===== src/rtl/hazard_pkg.sv =====
// Shared optype/forwarding codes and small helpers for the hazard detection unit.
package hazard_pkg;

   localparam int unsigned OPT_W = 2;
   localparam int unsigned FWD_W = 2;

   // Instruction class carried down the shadow pipeline
   typedef enum logic [OPT_W-1:0] {
      OPT_NONE  = 2'b00,
      OPT_ALU   = 2'b01,
      OPT_LOAD  = 2'b10,
      OPT_STORE = 2'b11
   } optype_e;

   // Operand source select driven to the ID-stage muxes
   typedef enum logic [FWD_W-1:0] {
      FWD_RF    = 2'b00,
      FWD_EX    = 2'b01,
      FWD_MEM   = 2'b10,
      FWD_MEMLD = 2'b11
   } fwd_e;

   // An entry produces a register result only for ALU/LOAD with a non-x0 target
   function automatic logic writes_rd(input optype_e op, input logic rd_nz);
      return rd_nz && ((op == OPT_ALU) || (op == OPT_LOAD));
   endfunction

   // MEM-stage source: load data for loads, ALU result otherwise
   function automatic fwd_e mem_fwd_code(input optype_e op);
      return (op == OPT_LOAD) ? FWD_MEMLD : FWD_MEM;
   endfunction

endpackage


===== src/rtl/hazard_shadow_pipe.sv =====
// Shadow copy of the EX/MEM/WB stages: {optype, rd, rs2} with bubble insert.
// rs2 is only consumed from MEM (store-data forwarding), so WB keeps optype/rd only.
module hazard_shadow_pipe
   import hazard_pkg::*;
#(
   parameter int unsigned REG_AW = 5
) (
   input  logic              clk,
   input  logic              rst_n,
   input  logic              i_bubble,
   input  optype_e           i_id_op,
   input  logic [REG_AW-1:0] i_id_rd,
   input  logic [REG_AW-1:0] i_id_rs2,
   output optype_e           o_ex_op,
   output logic [REG_AW-1:0] o_ex_rd,
   output optype_e           o_mem_op,
   output logic [REG_AW-1:0] o_mem_rd,
   output logic [REG_AW-1:0] o_mem_rs2,
   output optype_e           o_wb_op,
   output logic [REG_AW-1:0] o_wb_rd
);

   optype_e           r_ex_op,  r_mem_op, r_wb_op;
   logic [REG_AW-1:0] r_ex_rd,  r_mem_rd, r_wb_rd;
   logic [REG_AW-1:0] r_ex_rs2, r_mem_rs2;

   // Advance every cycle; EX takes a bubble when ID is squashed or invalid
   always_ff @(posedge clk or negedge rst_n) begin
      if (!rst_n) begin
         r_ex_op   <= OPT_NONE;
         r_ex_rd   <= '0;
         r_ex_rs2  <= '0;
         r_mem_op  <= OPT_NONE;
         r_mem_rd  <= '0;
         r_mem_rs2 <= '0;
         r_wb_op   <= OPT_NONE;
         r_wb_rd   <= '0;
      end else begin
         r_wb_op   <= r_mem_op;
         r_wb_rd   <= r_mem_rd;
         r_mem_op  <= r_ex_op;
         r_mem_rd  <= r_ex_rd;
         r_mem_rs2 <= r_ex_rs2;
         if (i_bubble) begin
            r_ex_op  <= OPT_NONE;
            r_ex_rd  <= '0;
            r_ex_rs2 <= '0;
         end else begin
            r_ex_op  <= i_id_op;
            r_ex_rd  <= i_id_rd;
            r_ex_rs2 <= i_id_rs2;
         end
      end
   end

   assign o_ex_op   = r_ex_op;
   assign o_ex_rd   = r_ex_rd;
   assign o_mem_op  = r_mem_op;
   assign o_mem_rd  = r_mem_rd;
   assign o_mem_rs2 = r_mem_rs2;
   assign o_wb_op   = r_wb_op;
   assign o_wb_rd   = r_wb_rd;

endmodule


===== src/rtl/hazard_detect_unit.sv =====
// Hazard detection for the 5-stage RV32I core: forwarding selects, store-data
// forwarding, load-use stall and taken-branch flush, all zero-latency from ID.
// Optional cycle counters for stalls/flushes when HAZARD_PERF_EN is defined.
module hazard_detect_unit
   import hazard_pkg::*;
#(
   parameter int unsigned REG_AW = 5
`ifdef HAZARD_PERF_EN
   ,
   parameter int unsigned CNT_W  = 32
`endif
) (
   input  logic              clk,
   input  logic              rst_n,
   input  logic              id_valid,
   input  logic [REG_AW-1:0] rs1_id,
   input  logic [REG_AW-1:0] rs2_id,
   input  logic [REG_AW-1:0] rd_id,
   input  logic              rs1use_id,
   input  logic              rs2use_id,
   input  logic [1:0]        optype_id,
   input  logic              branch_id,
   output logic              pc_en_if,
   output logic              reg_fd_stall,
   output logic              reg_fd_flush,
   output logic              reg_de_flush,
   output logic [1:0]        fwd_a_ctrl,
   output logic [1:0]        fwd_b_ctrl,
   output logic              fwd_ls_ctrl
`ifdef HAZARD_PERF_EN
   ,
   output logic [CNT_W-1:0]  stall_cnt,
   output logic [CNT_W-1:0]  flush_cnt
`endif
);

   // An invalid ID slot behaves as a NONE instruction that reads nothing
   logic    w_rs1use, w_rs2use, w_branch;
   optype_e w_id_op;

   assign w_rs1use = id_valid & rs1use_id;
   assign w_rs2use = id_valid & rs2use_id;
   assign w_branch = id_valid & branch_id;
   assign w_id_op  = id_valid ? optype_e'(optype_id) : OPT_NONE;

   optype_e           w_ex_op, w_mem_op, w_wb_op;
   logic [REG_AW-1:0] w_ex_rd, w_mem_rd, w_mem_rs2, w_wb_rd;
   logic              w_bubble;

   hazard_shadow_pipe #(
      .REG_AW (REG_AW)
   ) u_shadow (
      .clk       (clk),
      .rst_n     (rst_n),
      .i_bubble  (w_bubble),
      .i_id_op   (w_id_op),
      .i_id_rd   (rd_id),
      .i_id_rs2  (rs2_id),
      .o_ex_op   (w_ex_op),
      .o_ex_rd   (w_ex_rd),
      .o_mem_op  (w_mem_op),
      .o_mem_rd  (w_mem_rd),
      .o_mem_rs2 (w_mem_rs2),
      .o_wb_op   (w_wb_op),
      .o_wb_rd   (w_wb_rd)
   );

   logic w_ex_wr, w_mem_wr;

   assign w_ex_wr  = writes_rd(w_ex_op,  |w_ex_rd);
   assign w_mem_wr = writes_rd(w_mem_op, |w_mem_rd);

   // Operand forwarding; EX result is younger and wins over MEM
   fwd_e w_fwd_a, w_fwd_b;

   always_comb begin
      w_fwd_a = FWD_RF;
      w_fwd_b = FWD_RF;
      if (w_rs1use) begin
         if (w_ex_wr && (w_ex_op == OPT_ALU) && (w_ex_rd == rs1_id)) begin
            w_fwd_a = FWD_EX;
         end else if (w_mem_wr && (w_mem_rd == rs1_id)) begin
            w_fwd_a = mem_fwd_code(w_mem_op);
         end
      end
      if (w_rs2use) begin
         if (w_ex_wr && (w_ex_op == OPT_ALU) && (w_ex_rd == rs2_id)) begin
            w_fwd_b = FWD_EX;
         end else if (w_mem_wr && (w_mem_rd == rs2_id)) begin
            w_fwd_b = mem_fwd_code(w_mem_op);
         end
      end
   end

   // Load-use: a store's rs2 is exempt because it is patched later from WB
   logic w_ex_is_ld, w_ld_use_a, w_ld_use_b, w_stall;

   assign w_ex_is_ld = (w_ex_op == OPT_LOAD) && (w_ex_rd != '0);
   assign w_ld_use_a = w_rs1use && (w_ex_rd == rs1_id);
   assign w_ld_use_b = w_rs2use && (w_ex_rd == rs2_id) && (w_id_op != OPT_STORE);
   assign w_stall    = w_ex_is_ld && (w_ld_use_a || w_ld_use_b);
   assign w_bubble   = w_stall | ~id_valid;

   // Store in MEM whose data register is being written by a load now in WB
   logic w_ls_fwd;

   assign w_ls_fwd = (w_mem_op == OPT_STORE) && (w_wb_op == OPT_LOAD) &&
                     (w_wb_rd != '0) && (w_wb_rd == w_mem_rs2);

   // Branch flush yields to a stall so the branch is re-evaluated next cycle
   logic w_flush;

   assign w_flush = w_branch & ~w_stall;

   // Outputs held at their idle values while reset is asserted
   assign pc_en_if     = ~rst_n | ~w_stall;
   assign reg_fd_stall =  rst_n &  w_stall;
   assign reg_de_flush =  rst_n &  w_stall;
   assign reg_fd_flush =  rst_n &  w_flush;
   assign fwd_a_ctrl   =  rst_n ? 2'(w_fwd_a) : 2'(FWD_RF);
   assign fwd_b_ctrl   =  rst_n ? 2'(w_fwd_b) : 2'(FWD_RF);
   assign fwd_ls_ctrl  =  rst_n &  w_ls_fwd;

`ifdef HAZARD_PERF_EN
   logic [CNT_W-1:0] r_stall_cnt, r_flush_cnt;

   // Saturating counts of stall cycles and flush cycles
   always_ff @(posedge clk or negedge rst_n) begin
      if (!rst_n) begin
         r_stall_cnt <= '0;
         r_flush_cnt <= '0;
      end else begin
         if (w_stall && !(&r_stall_cnt)) begin
            r_stall_cnt <= r_stall_cnt + CNT_W'(1);
         end
         if (w_flush && !(&r_flush_cnt)) begin
            r_flush_cnt <= r_flush_cnt + CNT_W'(1);
         end
      end
   end

   assign stall_cnt = r_stall_cnt;
   assign flush_cnt = r_flush_cnt;
`endif

endmodule


===== config.mk =====
export PLATFORM = ihp-sg13g2
export DESIGN_NAME = hazard_detect_unit
export DESIGN_NICKNAME = d
export VERILOG_FILES = /design/src/rtl/hazard_pkg.sv /design/src/rtl/hazard_shadow_pipe.sv /design/src/rtl/hazard_detect_unit.sv
export SDC_FILE = /design/constraint.sdc
export NUM_CORES = 1
export LEC_CHECK = 0
export BUFFER_PORTS_ARGS = -buffer_cell sg13g2_buf_2
export CAP_MARGIN = 0
export CORE_MARGIN = 24
export CORE_UTILIZATION = 53
export DETAILED_ROUTE_END_ITERATION = 12
export GPL_TIMING_DRIVEN = 0
export PLACE_DENSITY = 0.8
export SLEW_MARGIN = 0
export SYNTH_ARGS = -nofsm -noshare
export SYNTH_HDL_FRONTEND = slang
export SYNTH_SLANG_ARGS = --single-unit

===== constraint.sdc =====
create_clock -name clk -period 1.55 [get_ports clk]
set_clock_uncertainty 0.15 [all_clocks]
set_input_delay 0.0775 -clock clk [delete_from_list [all_inputs] [get_ports clk]]
set_output_delay 0.0775 -clock clk [all_outputs]
set_load 0.02 [all_outputs]

### Word level (Yosys, flattened, before mapping)

Cells that the tools add are included.

* equal/unequal tests: 12
* mux-type cells: 13
* bitwise operators: 12
* reductions and logical operators: 22

Operators with widths (number)
* == test 5 bit: 5
* 2-to-1 mux 2 bit: 10
* logical AND 1 bit: 15
* 2-to-1 mux 5 bit: 2
* nonzero test 5 bit: 2
* OR reduction 5 bit: 2
* == test 2 bit (second input constant): 4
* bitwise AND 1 bit: 7
* == test 2 x 1 -> 1 bit (second input constant): 2
* logical OR 1 bit: 3
* inverter 1 bit: 3
* != test 2 bit (second input constant): 1
* OR 1 bit: 2
* 2-to-1 mux 1 bit: 1

* register bits after elaboration: 31
* input port bits: 23
* word-level logic and storage cells: 67

### Logic depth before layout (Yosys ltp)

Gate-level depths: netlist (run 1).

* depth in word-level cells: 8
* mapped depth: 6
* gate-level depth less buffers: 4

### Cells and area by module

Synthesis (run 1) repeated with hierarchy kept, for this count alone.

* cells, all modules: 120
* area, all modules: 2578.2 um^2

By module, submodules not included
* hazard_shadow_pipe: times used 1, cells an instance 44, area an instance 1709.2 um^2, sequential area each 1518.7 um^2
* hazard_detect_unit: times used 1, cells an instance 76, area an instance 869.1 um^2, sequential area each 0.0 um^2

### Worst setup path before layout (run 1)

Ideal clock, no wire load.

* path kind: register -> output
* start: reg u_shadow.r_ex_rd[2], in the netlist u_shadow.o_ex_rd[2]
* end: out reg_fd_stall
* arrival: 1.233 ns
* required time: 1.322 ns
* setup slack: 0.089 ns
* stages on the path, launching flop included: 7
* path through: dfrbpq_1 or2_1 a221oi_1 nand4_1 buf_4 a21oi_1 buf_1

* longest elaborated chain between the ends: 6

RTL lines
* start: declaration: RTL line hazard_shadow_pipe.sv:24 `logic [REG_AW-1:0] r_ex_rd, r_mem_rd, r_wb_rd;`
* start signal: assignment: RTL line hazard_shadow_pipe.sv:50 `r_ex_rd <= i_id_rd;`
* == test 5 bit: RTL line hazard_detect_unit.sv:100 `assign w_ld_use_b = w_rs2use && (w_ex_rd == rs2_id) && (w_id_op != OPT_STORE);`
* logical AND 1 bit (2 in a row): RTL line hazard_detect_unit.sv:100
* logical OR 1 bit: RTL line hazard_detect_unit.sv:101 `assign w_stall = w_ex_is_ld && (w_ld_use_a || w_ld_use_b);`
* logical AND 1 bit (*): RTL line hazard_detect_unit.sv:101
* bitwise AND 1 bit (*)
* end: declaration: RTL line hazard_detect_unit.sv:24 `output logic reg_fd_stall,`

Every way passes the cells marked *; elsewhere a longest branch is shown, timed or not.

### Final worst setup path (run 1)

* start: reg u_shadow.r_ex_rd[1], in the netlist u_shadow.o_ex_rd[1]
* end: out reg_fd_stall

* longest elaborated chain between the ends: 6

RTL lines
* == test 5 bit: RTL line hazard_detect_unit.sv:100
* logical AND 1 bit (2 in a row): RTL line hazard_detect_unit.sv:100
* logical OR 1 bit: RTL line hazard_detect_unit.sv:101
* logical AND 1 bit (*): RTL line hazard_detect_unit.sv:101
* bitwise AND 1 bit (*): RTL line hazard_detect_unit.sv:117 `assign reg_fd_stall = rst_n & w_stall;`

Marks and branches as above.

==> impl_metrics.ini, run 1 <==
[die]
io_pins = 32
initial_core_util_pct = 57.38
dieWidth_um = 117.1
core_area_um2 = 4411
die_h_um = 117.1
num_rows = 17
die_area_um2 = 13710
nWellTaps = 0

[clock_tree]
cts_tree = done
numCtsBuffers = 9
root_buffer = buf_2
cts.clk_slew.worst_paths_ps = 50
htree_levels = 3
clk_path_buf_depth = 2
clock-sinks = 31
clk_latency_ps = 240

[critical_path]
startpoint_type = flop
crit_type = flop to primary output
cp_slowest_cell = dfrbpq_2
cp_max_fo = 4
path_buf_inv = 4
cp.arrival_ps = 1450
crit_chain = xor2_1 -> nor4_2 -> nand4_1 -> buf_2 -> buf_8 -> a21oi_2 -> buf_2 -> buf_8
end_kind = primary output
required_ps = 1320
cp_slowest_stage_delay_ps = 210
critical_path.top_delay_family = buffers and inverters

[finish]
syn2layout_area_growth_pct = 35.91
drive_gt1_share_pct = 36.84
layout.cells.non_filler = 190
nets = 214
fillerInstances = 158
diodes = 0

[global_route]
grt_pass1_vias = 1212
grt_use_total_pct = 5.761
grt_overflow = 0
grt_max_degree = 9
grt_pass1_wl_um = 8402
antenna_found_initial = 0

[sta]
setup_viol = 4
post-route-period-util_pct = 108.2
period_minus_slack_ps = 1677
maxSlewViolCount = 0
holdWs_ps = 47.38
worst_pin_slew_ps = 225.5
setup_tns_ps = -428.2
relSlewSlack_pct = 91.01
fmax_mhz = 596.3
worst_slack_ps = -126.9
hold_viol = 0
rsz0062_at_grt = true
drv_fanout = 0

[flow_run]
maxCapViolations = 0

[route]
drcViolationCount = 0
drt_iter0_markers = 133
ant_nets = 0
dr_wl_metal4_um = 455
via_per_inst = 6.489
dr.pass1.iters = 4
route.vias.total = 1233
wl_metal2_um = 3137
dr_wl_metal3_um = 2266
wire_per_inst_um = 30.94
wl_um = 5879
dr.max_layer_used = Metal5

[synth]
yosysTopAreaCellShare_pct = 60.00
synth_area_per_cell_um2 = 22.01
yosys.cell_count.top_type = dfrbpq_1
synth_cell_type_count = 23
synth-main-ff-cell = dfrbpq_1
synth_commonest_cells = dfrbpq_1 (31), xor2_1 (16), and4_2 (13), nand4_1 (8)
ys_ff_latch = 31
yosys_warnings = 1
syn_area_um2 = 2531
synth_top_cells_by_area = dfrbpq_1 (60%), xor2_1 (9.2%), and4_2 (8.4%)
seq_area_frac_synth_pct = 60.00
syn_inst = 115
yosysTopAreaCell = dfrbpq_1
synth_fp_nets = 138

[power]
totalPowerFinal_w = 0.001574
cellPowerDensity_nw_per_um2 = 457.5
vdd_ir_drop_max_v = 0.003358
leakage_nw = 93.12

[run_status]
status = finished with violations
violations = setup timing

[hold_path]
worstHoldPathType = flop to flop

[placement]
place_congestion = 0.5183
dp.final_hpwl_um = 3690
place_ws_ps = -192.7
dp_cells = 154
io_buffers = 31
## flip-flops by register name, indices dropped and copies added (netlist names)
register / cells
u_shadow.o_ex_op: 2
u_shadow.o_ex_rd: 5
u_shadow.o_mem_rd: 5
u_shadow.o_mem_rs2: 5
u_shadow.o_wb_rd: 5
u_shadow.o_wb_op: 2
u_shadow.r_ex_rs2: 5
u_shadow.o_mem_op: 2
## through the flow
step / instance area (um^2) / utilization [%]
5_1_grt: 3440 / 77.99
3_3_place_gp: 2812 / 63.76
2_1_floorplan: 2531 / -
6_report: 3440 / 77.99
4_1_cts: 3368 / 76.35
3_5_place_dp: 2870 / 65.08
## final timing paths
check	startpoint	end	slack (ps)	cells after the start
max	u_shadow.o_ex_rd[1]$_DFF_PN0_	reg_fd_stall	-130	8
min	u_shadow.r_ex_rs2[0]$_DFF_PN0_	u_shadow.o_mem_rs2[0]$_DFF_PN0_	50	0
max reg2reg	u_shadow.o_ex_rd[1]$_DFF_PN0_	u_shadow.o_ex_rd[3]$_DFF_PN0_	70	7
min reg2reg	u_shadow.r_ex_rs2[0]$_DFF_PN0_	u_shadow.o_mem_rs2[0]$_DFF_PN0_	50	0
max in group asynchronous	rst_n	u_shadow.o_ex_op[0]$_DFF_PN0_	810	3
min in group asynchronous	rst_n	u_shadow.o_wb_rd[1]$_DFF_PN0_	100	2
## area by class of cell
| type | count | area (um^2) | area share, % |
|---|---|---|---|
| Multi-Input combinational cell | 78 | 987.0 | 28.69 |
| Buffer | 4 | 39.92 | 1.160 |
| Inverter | 2 | 10.89 | 0.3165 |
| Clock inverter | 1 | 5.443 | 0.1582 |
| Sequential cell | 31 | 1528 | 44.41 |
| Clock buffer | 9 | 81.65 | 2.373 |
| Timing Repair Buffer | 65 | 787.5 | 22.89 |
## cells in the final DEF, fill, tap and decap left out
cell type,n
dlygate4sd3_1,14
xor2_1,16
buf_1,16
buf_8,6
inv_1,3
dfrbpq_2,5
nand2_1,4
buf_2,40
dfrbpq_1,26
buf_4,1
a21o_1,1
and4_2,13
nand3_1,2
nor4_1,5
nor3_1,1
or2_1,2
xnor2_1,6
a22oi_1,1
nor2b_1,4
nand2b_1,2
nor4_2,2
a221oi_1,1
o21ai_1,3
and2_1,4
a21oi_2,1
nor3_2,1
buf_16,1
a21oi_1,1
nand4_1,8
## worst reg2reg max path, stage delays in order (launching register included)
cell and delay (ps):
dfrbpq_2 210, xor2_1 120, nor4_2 200, nand4_1 200, buf_2 140, buf_8 80
buf_1 130, and4_2 140
## cells by family after synthesis
logic type | count (synthesis) | synth area share (%)
and+or+nand+nor | 48 | 22.15
buffers and inverters | 6 | 1.936
DFF | 31 | 60.00
xor gates and xnor gates | 22 | 12.62
AOI/OAI and AO/OA | 8 | 3.296
## power by group
group	internal (W)	switching (W)
Clock	0.000115	0.000168
Sequential	0.00112	0.0000198
Combinational	0.0000844	0.0000664
## repair_timing
item                                   CTS  global route
setup buffers                           14             3
resized for setup                       17             6
hold buffers                            13             1
pin swaps                                7             6
setup endpoints to repair               11            13
endpoints found under the hold margin   12             4
## routing by layer
layer | global-route usage, % | vias to the layer above
Metal1 | - | 593
Metal2 | 15.94 | 549
Metal3 | 8.055 | 87
Metal4 | 0 | 4
Metal5 | 0 | -
Note: power is estimated with default switching activity, not from simulation.
==> run 2: changes to the inputs <==
--- a/config.mk
+++ b/config.mk
@@ -11,7 +11,7 @@
 export CORE_UTILIZATION = 53
 export DETAILED_ROUTE_END_ITERATION = 12
 export GPL_TIMING_DRIVEN = 0
-export PLACE_DENSITY = 0.8
+export PLACE_DENSITY = 0.82
 export SLEW_MARGIN = 0
 export SYNTH_ARGS = -nofsm -noshare
 export SYNTH_HDL_FRONTEND = slang
==> impl_metrics.ini, run 2 (synthesis results as in run 1) <==
[sta]
period_minus_slack_ps = 1820
maxSlewViolCount = 0
fmax_mhz = 549.3
setup_tns_ps = -2220
worst_slack_ps = -270.4
rsz0062_at_grt = true
setup_viol = 12
drv_fanout = 0
worst_pin_slew_ps = 245.6
relSlewSlack_pct = 90.21
post-route-period-util_pct = 117.4
hold_viol = 0

[route]
wl_um = 7458
drcViolationCount = 0
drt_iter0_markers = 132
via_per_inst = 7.059
wl_metal2_um = 3829
wire_per_inst_um = 36.74
ant_nets = 0
dr.pass1.iters = 4
dr_wl_metal3_um = 2633
route.vias.total = 1433
dr_wl_metal4_um = 995

[placement]
placed_area_um2 = 2878
place_congestion = 0.5315
place_ws_ps = -204.0
dp.final_hpwl_um = 3768
io_buffers = 31

[critical_path]
cp.arrival_ps = 1590
rr_worst_depth = 10
crit_type = flop to primary output
cp_max_fo = 4
worstReg2RegStart = u_shadow.o_ex_rd[4]$_DFF_PN0_
required_ps = 1320
startpoint_type = flop
r2r-end = u_shadow.r_ex_rs2[3]$_DFF_PN0_
regToRegSetupSlack_ps = -170
end_kind = primary output

[hold_path]
min_delay_path_depth = 0
worstHoldPathType = flop to flop
hp-start = u_shadow.r_ex_rs2[3]$_DFF_PN0_
min_to = u_shadow.o_mem_rs2[3]$_DFF_PN0_

[power]
clock_power_share_pct = 18.8
vdd_ir_drop_max_v = 0.003236
intPower_w = 0.001327
power_switching_w = 0.0002918
seqPwrFrac_pct = 70.5
cellPowerDensity_nw_per_um2 = 451.5
leakage_nw = 90.35
power_frac_comb_pct = 10.6
sw_frac_of_total_pct = 18.03

[run_status]
violations = setup timing
status = finished with violations

[die]
nWellTaps = 0
io_pins = 32
dieWidth_um = 117.1
num_rows = 17
die_area_um2 = 13710
core_area_um2 = 4411
initial_core_util_pct = 57.38
die_h_um = 117.1

[clock_tree]
clk_path_buf_depth = 2
clk_latency_ps = 250
numCtsBuffers = 9
root_buffer = buf_2
clock-sinks = 31
cts.clk_slew.worst_paths_ps = 70
htree_levels = 3
cts_tree = done

[finish]
final_cell_mix = buf_2 (44), buf_1 (23), dfrbpq_1 (22)
mostFrequentLayoutCell = buf_2
fillerInstances = 126
drive_gt1_share_pct = 41.87
nets = 227
fin_area_um2 = 3585
diodes = 0
syn2layout_area_growth_pct = 41.65

[global_route]
grt_use_total_pct = 8.007
grt_overflow = 0
grt_pass1_wl_um = 11460
grt_max_degree = 9
antenna_found_initial = 0
grt_pass1_vias = 1492

[flow_run]
maxCapViolations = 0
[run 2: repair_timing]
action	4_1_cts	5_1_grt
gates cloned	0	0
pin swaps	14	10
setup endpoints to repair	11	20
hold buffers	13	1
gates resized for setup	21	18
endpoints found under the hold margin	12	2
setup buffers	41	14
[run 2: cell type report]
class | instances | area [um^2] | area share [%]
multi-input cells | 78 | 1012 | 28.24
clock inverters | 1 | 5.443 | 0.1518
plain buffers | 4 | 39.92 | 1.113
flip-flops and latches | 31 | 1535 | 42.81
inverters | 2 | 10.89 | 0.3036
clock buffers | 9 | 81.65 | 2.277
repair buffers | 78 | 899.9 | 25.10
[run 2: worst max-delay path by stage]
| stage | slack (ps) | from | end | cells after the start |
|---|---|---|---|---|
| 6_report | -270 | u_shadow.o_ex_rd[4]$_DFF_PN0_ | reg_fd_stall | 11 |
| 5_1_grt | -340 | u_shadow.o_ex_rd[2]$_DFF_PN0_ | reg_de_flush | 11 |
| 4_1_cts | -50 | u_shadow.o_ex_rd[2]$_DFF_PN0_ | reg_de_flush | 8 |
| 3_5_place_dp | -200 | u_shadow.o_ex_rd[4]$_DFF_PN0_ | reg_fd_stall | 8 |
| 3_3_place_gp | -7 | u_shadow.o_ex_rd[2]$_DFF_PN0_ | reg_fd_stall | 7 |
| 2_1_floorplan | 90 | u_shadow.o_ex_rd[2]$_DFF_PN0_ | reg_fd_stall | 6 |
[run 2: metal layers]
metal	GRT usage [%]	up-vias	part of all wire [%]
Metal3	9.298	133	35
Metal2	20.95	681	51
Metal4	3.689	0	13
Metal5	0	-	0
Metal1	-	619	-
[run 2: power by group through the flow]
stage	clock network (W)	logic, W	registers [W]
3_3_place_gp	0	0.000102	0.00115
6_report	0.000305	0.000172	0.00114
2_1_floorplan	0	0.0000599	0.00114
3_5_place_dp	0	0.000111	0.00115
4_1_cts	0.000283	0.000146	0.00114
5_1_grt	0.000340	0.000182	0.00114
[run 2: worst max-delay path, cell delays in order (launching register included)]
cell and delay (ps):
dfrbpq_2 240, nor4_2 70, a221oi_1 190, buf_2 130, buf_1 70, nand4_1 110
buf_2 110, buf_4 80, buf_8 70, a21oi_2 80, buf_2 110, buf_8 80
[run 2: stage by stage]
step / std cells / utilization [%] / total power (W) / hold WS, ps
after global routing: 203 / 81.28 / 0.001665 / 54.08
after detailed placement: 155 / 65.24 / 0.001260 / 34.22
final: 203 / 81.28 / 0.001619 / 49.68
after global placement: 146 / 63.76 / 0.001249 / 34.13
after CTS: 212 / 80.58 / 0.001568 / 14.09
after floorplan: 115 / - / 0.001204 / 24.51
==> run 3: changes to the inputs <==
--- a/config.mk
+++ b/config.mk
@@ -8,10 +8,10 @@
 export BUFFER_PORTS_ARGS = -buffer_cell sg13g2_buf_2
 export CAP_MARGIN = 0
 export CORE_MARGIN = 24
-export CORE_UTILIZATION = 53
+export CORE_UTILIZATION = 50
 export DETAILED_ROUTE_END_ITERATION = 12
 export GPL_TIMING_DRIVEN = 0
-export PLACE_DENSITY = 0.82
+export PLACE_DENSITY = 0.78
 export SLEW_MARGIN = 0
 export SYNTH_ARGS = -nofsm -noshare
 export SYNTH_HDL_FRONTEND = slang
==> impl_metrics.ini, run 3 (synthesis results as in run 1) <==
[route]
drt_iter0_markers = 146
via_per_inst = 6.588
drcViolationCount = 0
wl_um = 6245
route.vias.total = 1278
wire_per_inst_um = 32.19
dr.pass1.iters = 4
ant_nets = 0

[finish]
drive_gt1_share_pct = 37.63
diodes = 0
utilization_pct = 72.49
nets = 218
fillerInstances = 180
fin_area_um2 = 3504
syn2layout_area_growth_pct = 38.42
layout.cells.non_filler = 194
final_cell_mix = buf_2 (34), dfrbpq_1 (27), buf_1 (18)
mostFrequentLayoutCell = buf_2

[die]
die_h_um = 119.2
dieWidth_um = 119.2
core_area_um2 = 4834
num_rows = 18
nWellTaps = 0
io_pins = 32
die_area_um2 = 14200
initial_core_util_pct = 52.36

[clock_tree]
root_buffer = buf_4
htree_levels = 3
numCtsBuffers = 9
clk_latency_ps = 220
cts_tree = done
clock-sinks = 31
clk_path_buf_depth = 2
cts.clk_slew.worst_paths_ps = 40

[critical_path]
critical_path.top_delay_family = buffers and inverters
path_buf_inv = 4
required_ps = 1320
cp_slowest_cell = a221oi_1
crit_type = flop to primary output
end_kind = primary output
startpoint_type = flop
cp_slowest_stage_delay_ps = 230
cp_max_fo = 5
cp.arrival_ps = 1410
crit_chain = or2_1 -> a221oi_1 -> nand4_1 -> buf_2 -> buf_8 -> a21oi_2 -> buf_2 -> buf_8

[sta]
period_minus_slack_ps = 1634
post-route-period-util_pct = 105.4
worst_pin_slew_ps = 237.0
setup_viol = 4
rsz0062_at_grt = true
relSlewSlack_pct = 90.55
hold_viol = 0
fmax_mhz = 611.9
drv_fanout = 0
worst_slack_ps = -84.19
maxSlewViolCount = 0

[placement]
place_congestion = 0.5253
dp.final_hpwl_um = 3677
io_buffers = 31
placed_area_um2 = 2870
dp_cells = 154

[run_status]
violations = setup timing
status = finished with violations

[global_route]
grt_use_total_pct = 6.542
grt_overflow = 0
grt_pass1_vias = 1321
antenna_found_initial = 0
grt_max_degree = 9
grt_pass1_wl_um = 9770

[power]
vdd_ir_drop_max_v = 0.004208
cellPowerDensity_nw_per_um2 = 485.2
totalPowerFinal_w = 0.001700
leakage_nw = 117.9

[hold_path]
worstHoldPathType = flop to flop

[flow_run]
maxCapViolations = 0
[run 3: cell types whose count changed in the layout (fill, tap and decap cells not counted), sizes merged]
| cell | delta |
|---|---|
| dlygate4sd3 | -1 |
| buf | -8 |
[run 3: layer usage]
layer	wire, um	GRT usage, %	share of wire (%)	up-vias
Metal1	-	-	-	604
Metal2	3436	17.91	55	611
Metal3	2348	8.467	38	63
Metal4	460	1.100	7.4	0
Metal5	0	0	0	-
[run 3: what timing repair did]
item / 4_1_cts / 5_1_grt
resized for setup: 18 / 11
pin swaps: 10 / 10
hold endpoints to repair: 12 / 0
endpoints found under the setup margin: 11 / 21
setup buffers: 36 / 5
hold buffers: 13 / 0
[run 3: stage by stage]
| step | hold slack, ps | worst slack [ps] | TNS, ps |
|---|---|---|---|
| finish | 43.62 | -84.19 | -186.1 |
| global route | 45.36 | -155.7 | -600.5 |
| CTS | 43.89 | -40.42 | -95.13 |
| detailed placement | 34.22 | -249.4 | -1251 |
| global placement | 34.02 | -9.975 | -9.975 |
| floorplan | 24.51 | 89.44 | 0 |
[run 3: area by class of cell]
| type | count | area [um^2] | share of cell area (%) |
|---|---|---|---|
| sequential | 31 | 1526 | 43.55 |
| multi-input combinational | 78 | 990.7 | 28.28 |
| timing repair buffer | 71 | 823.7 | 23.51 |
| clock buffer | 9 | 130.6 | 3.729 |
| buffer | 2 | 16.33 | 0.4661 |
| inverter | 2 | 10.89 | 0.3107 |
| clock inverter | 1 | 5.443 | 0.1554 |
[run 3: worst paths after layout]
path	from	end	slack, ps	cells past startpoint
max in group asynchronous	rst_n	u_shadow.o_mem_rs2[1]$_DFF_PN0_	600	4
hold reg to reg	u_shadow.r_ex_rs2[1]$_DFF_PN0_	u_shadow.o_mem_rs2[1]$_DFF_PN0_	40	0
hold / removal	u_shadow.r_ex_rs2[1]$_DFF_PN0_	u_shadow.o_mem_rs2[1]$_DFF_PN0_	40	0
setup / recovery	u_shadow.o_ex_rd[2]$_DFF_PN0_	reg_fd_stall	-80	8
setup reg to reg	u_shadow.o_ex_rd[2]$_DFF_PN0_	u_shadow.r_ex_rs2[1]$_DFF_PN0_	30	7
min in group asynchronous	rst_n	u_shadow.o_mem_op[1]$_DFF_PN0_	80	2
[run 3: where the power goes]
group | internal, W | switching [W]
clock | 0.000214 | 0.000192
combinational | 0.0000834 | 0.0000693
sequential | 0.00112 | 0.0000192
[run 3: worst reg2reg max path: stages, from the launching register on]
cell	delay, ps
dfrbpq_2	200
or2_1	120
a221oi_1	230
nand4_1	190
buf_2	130
buf_8	80
buf_1	140
and4_2	150
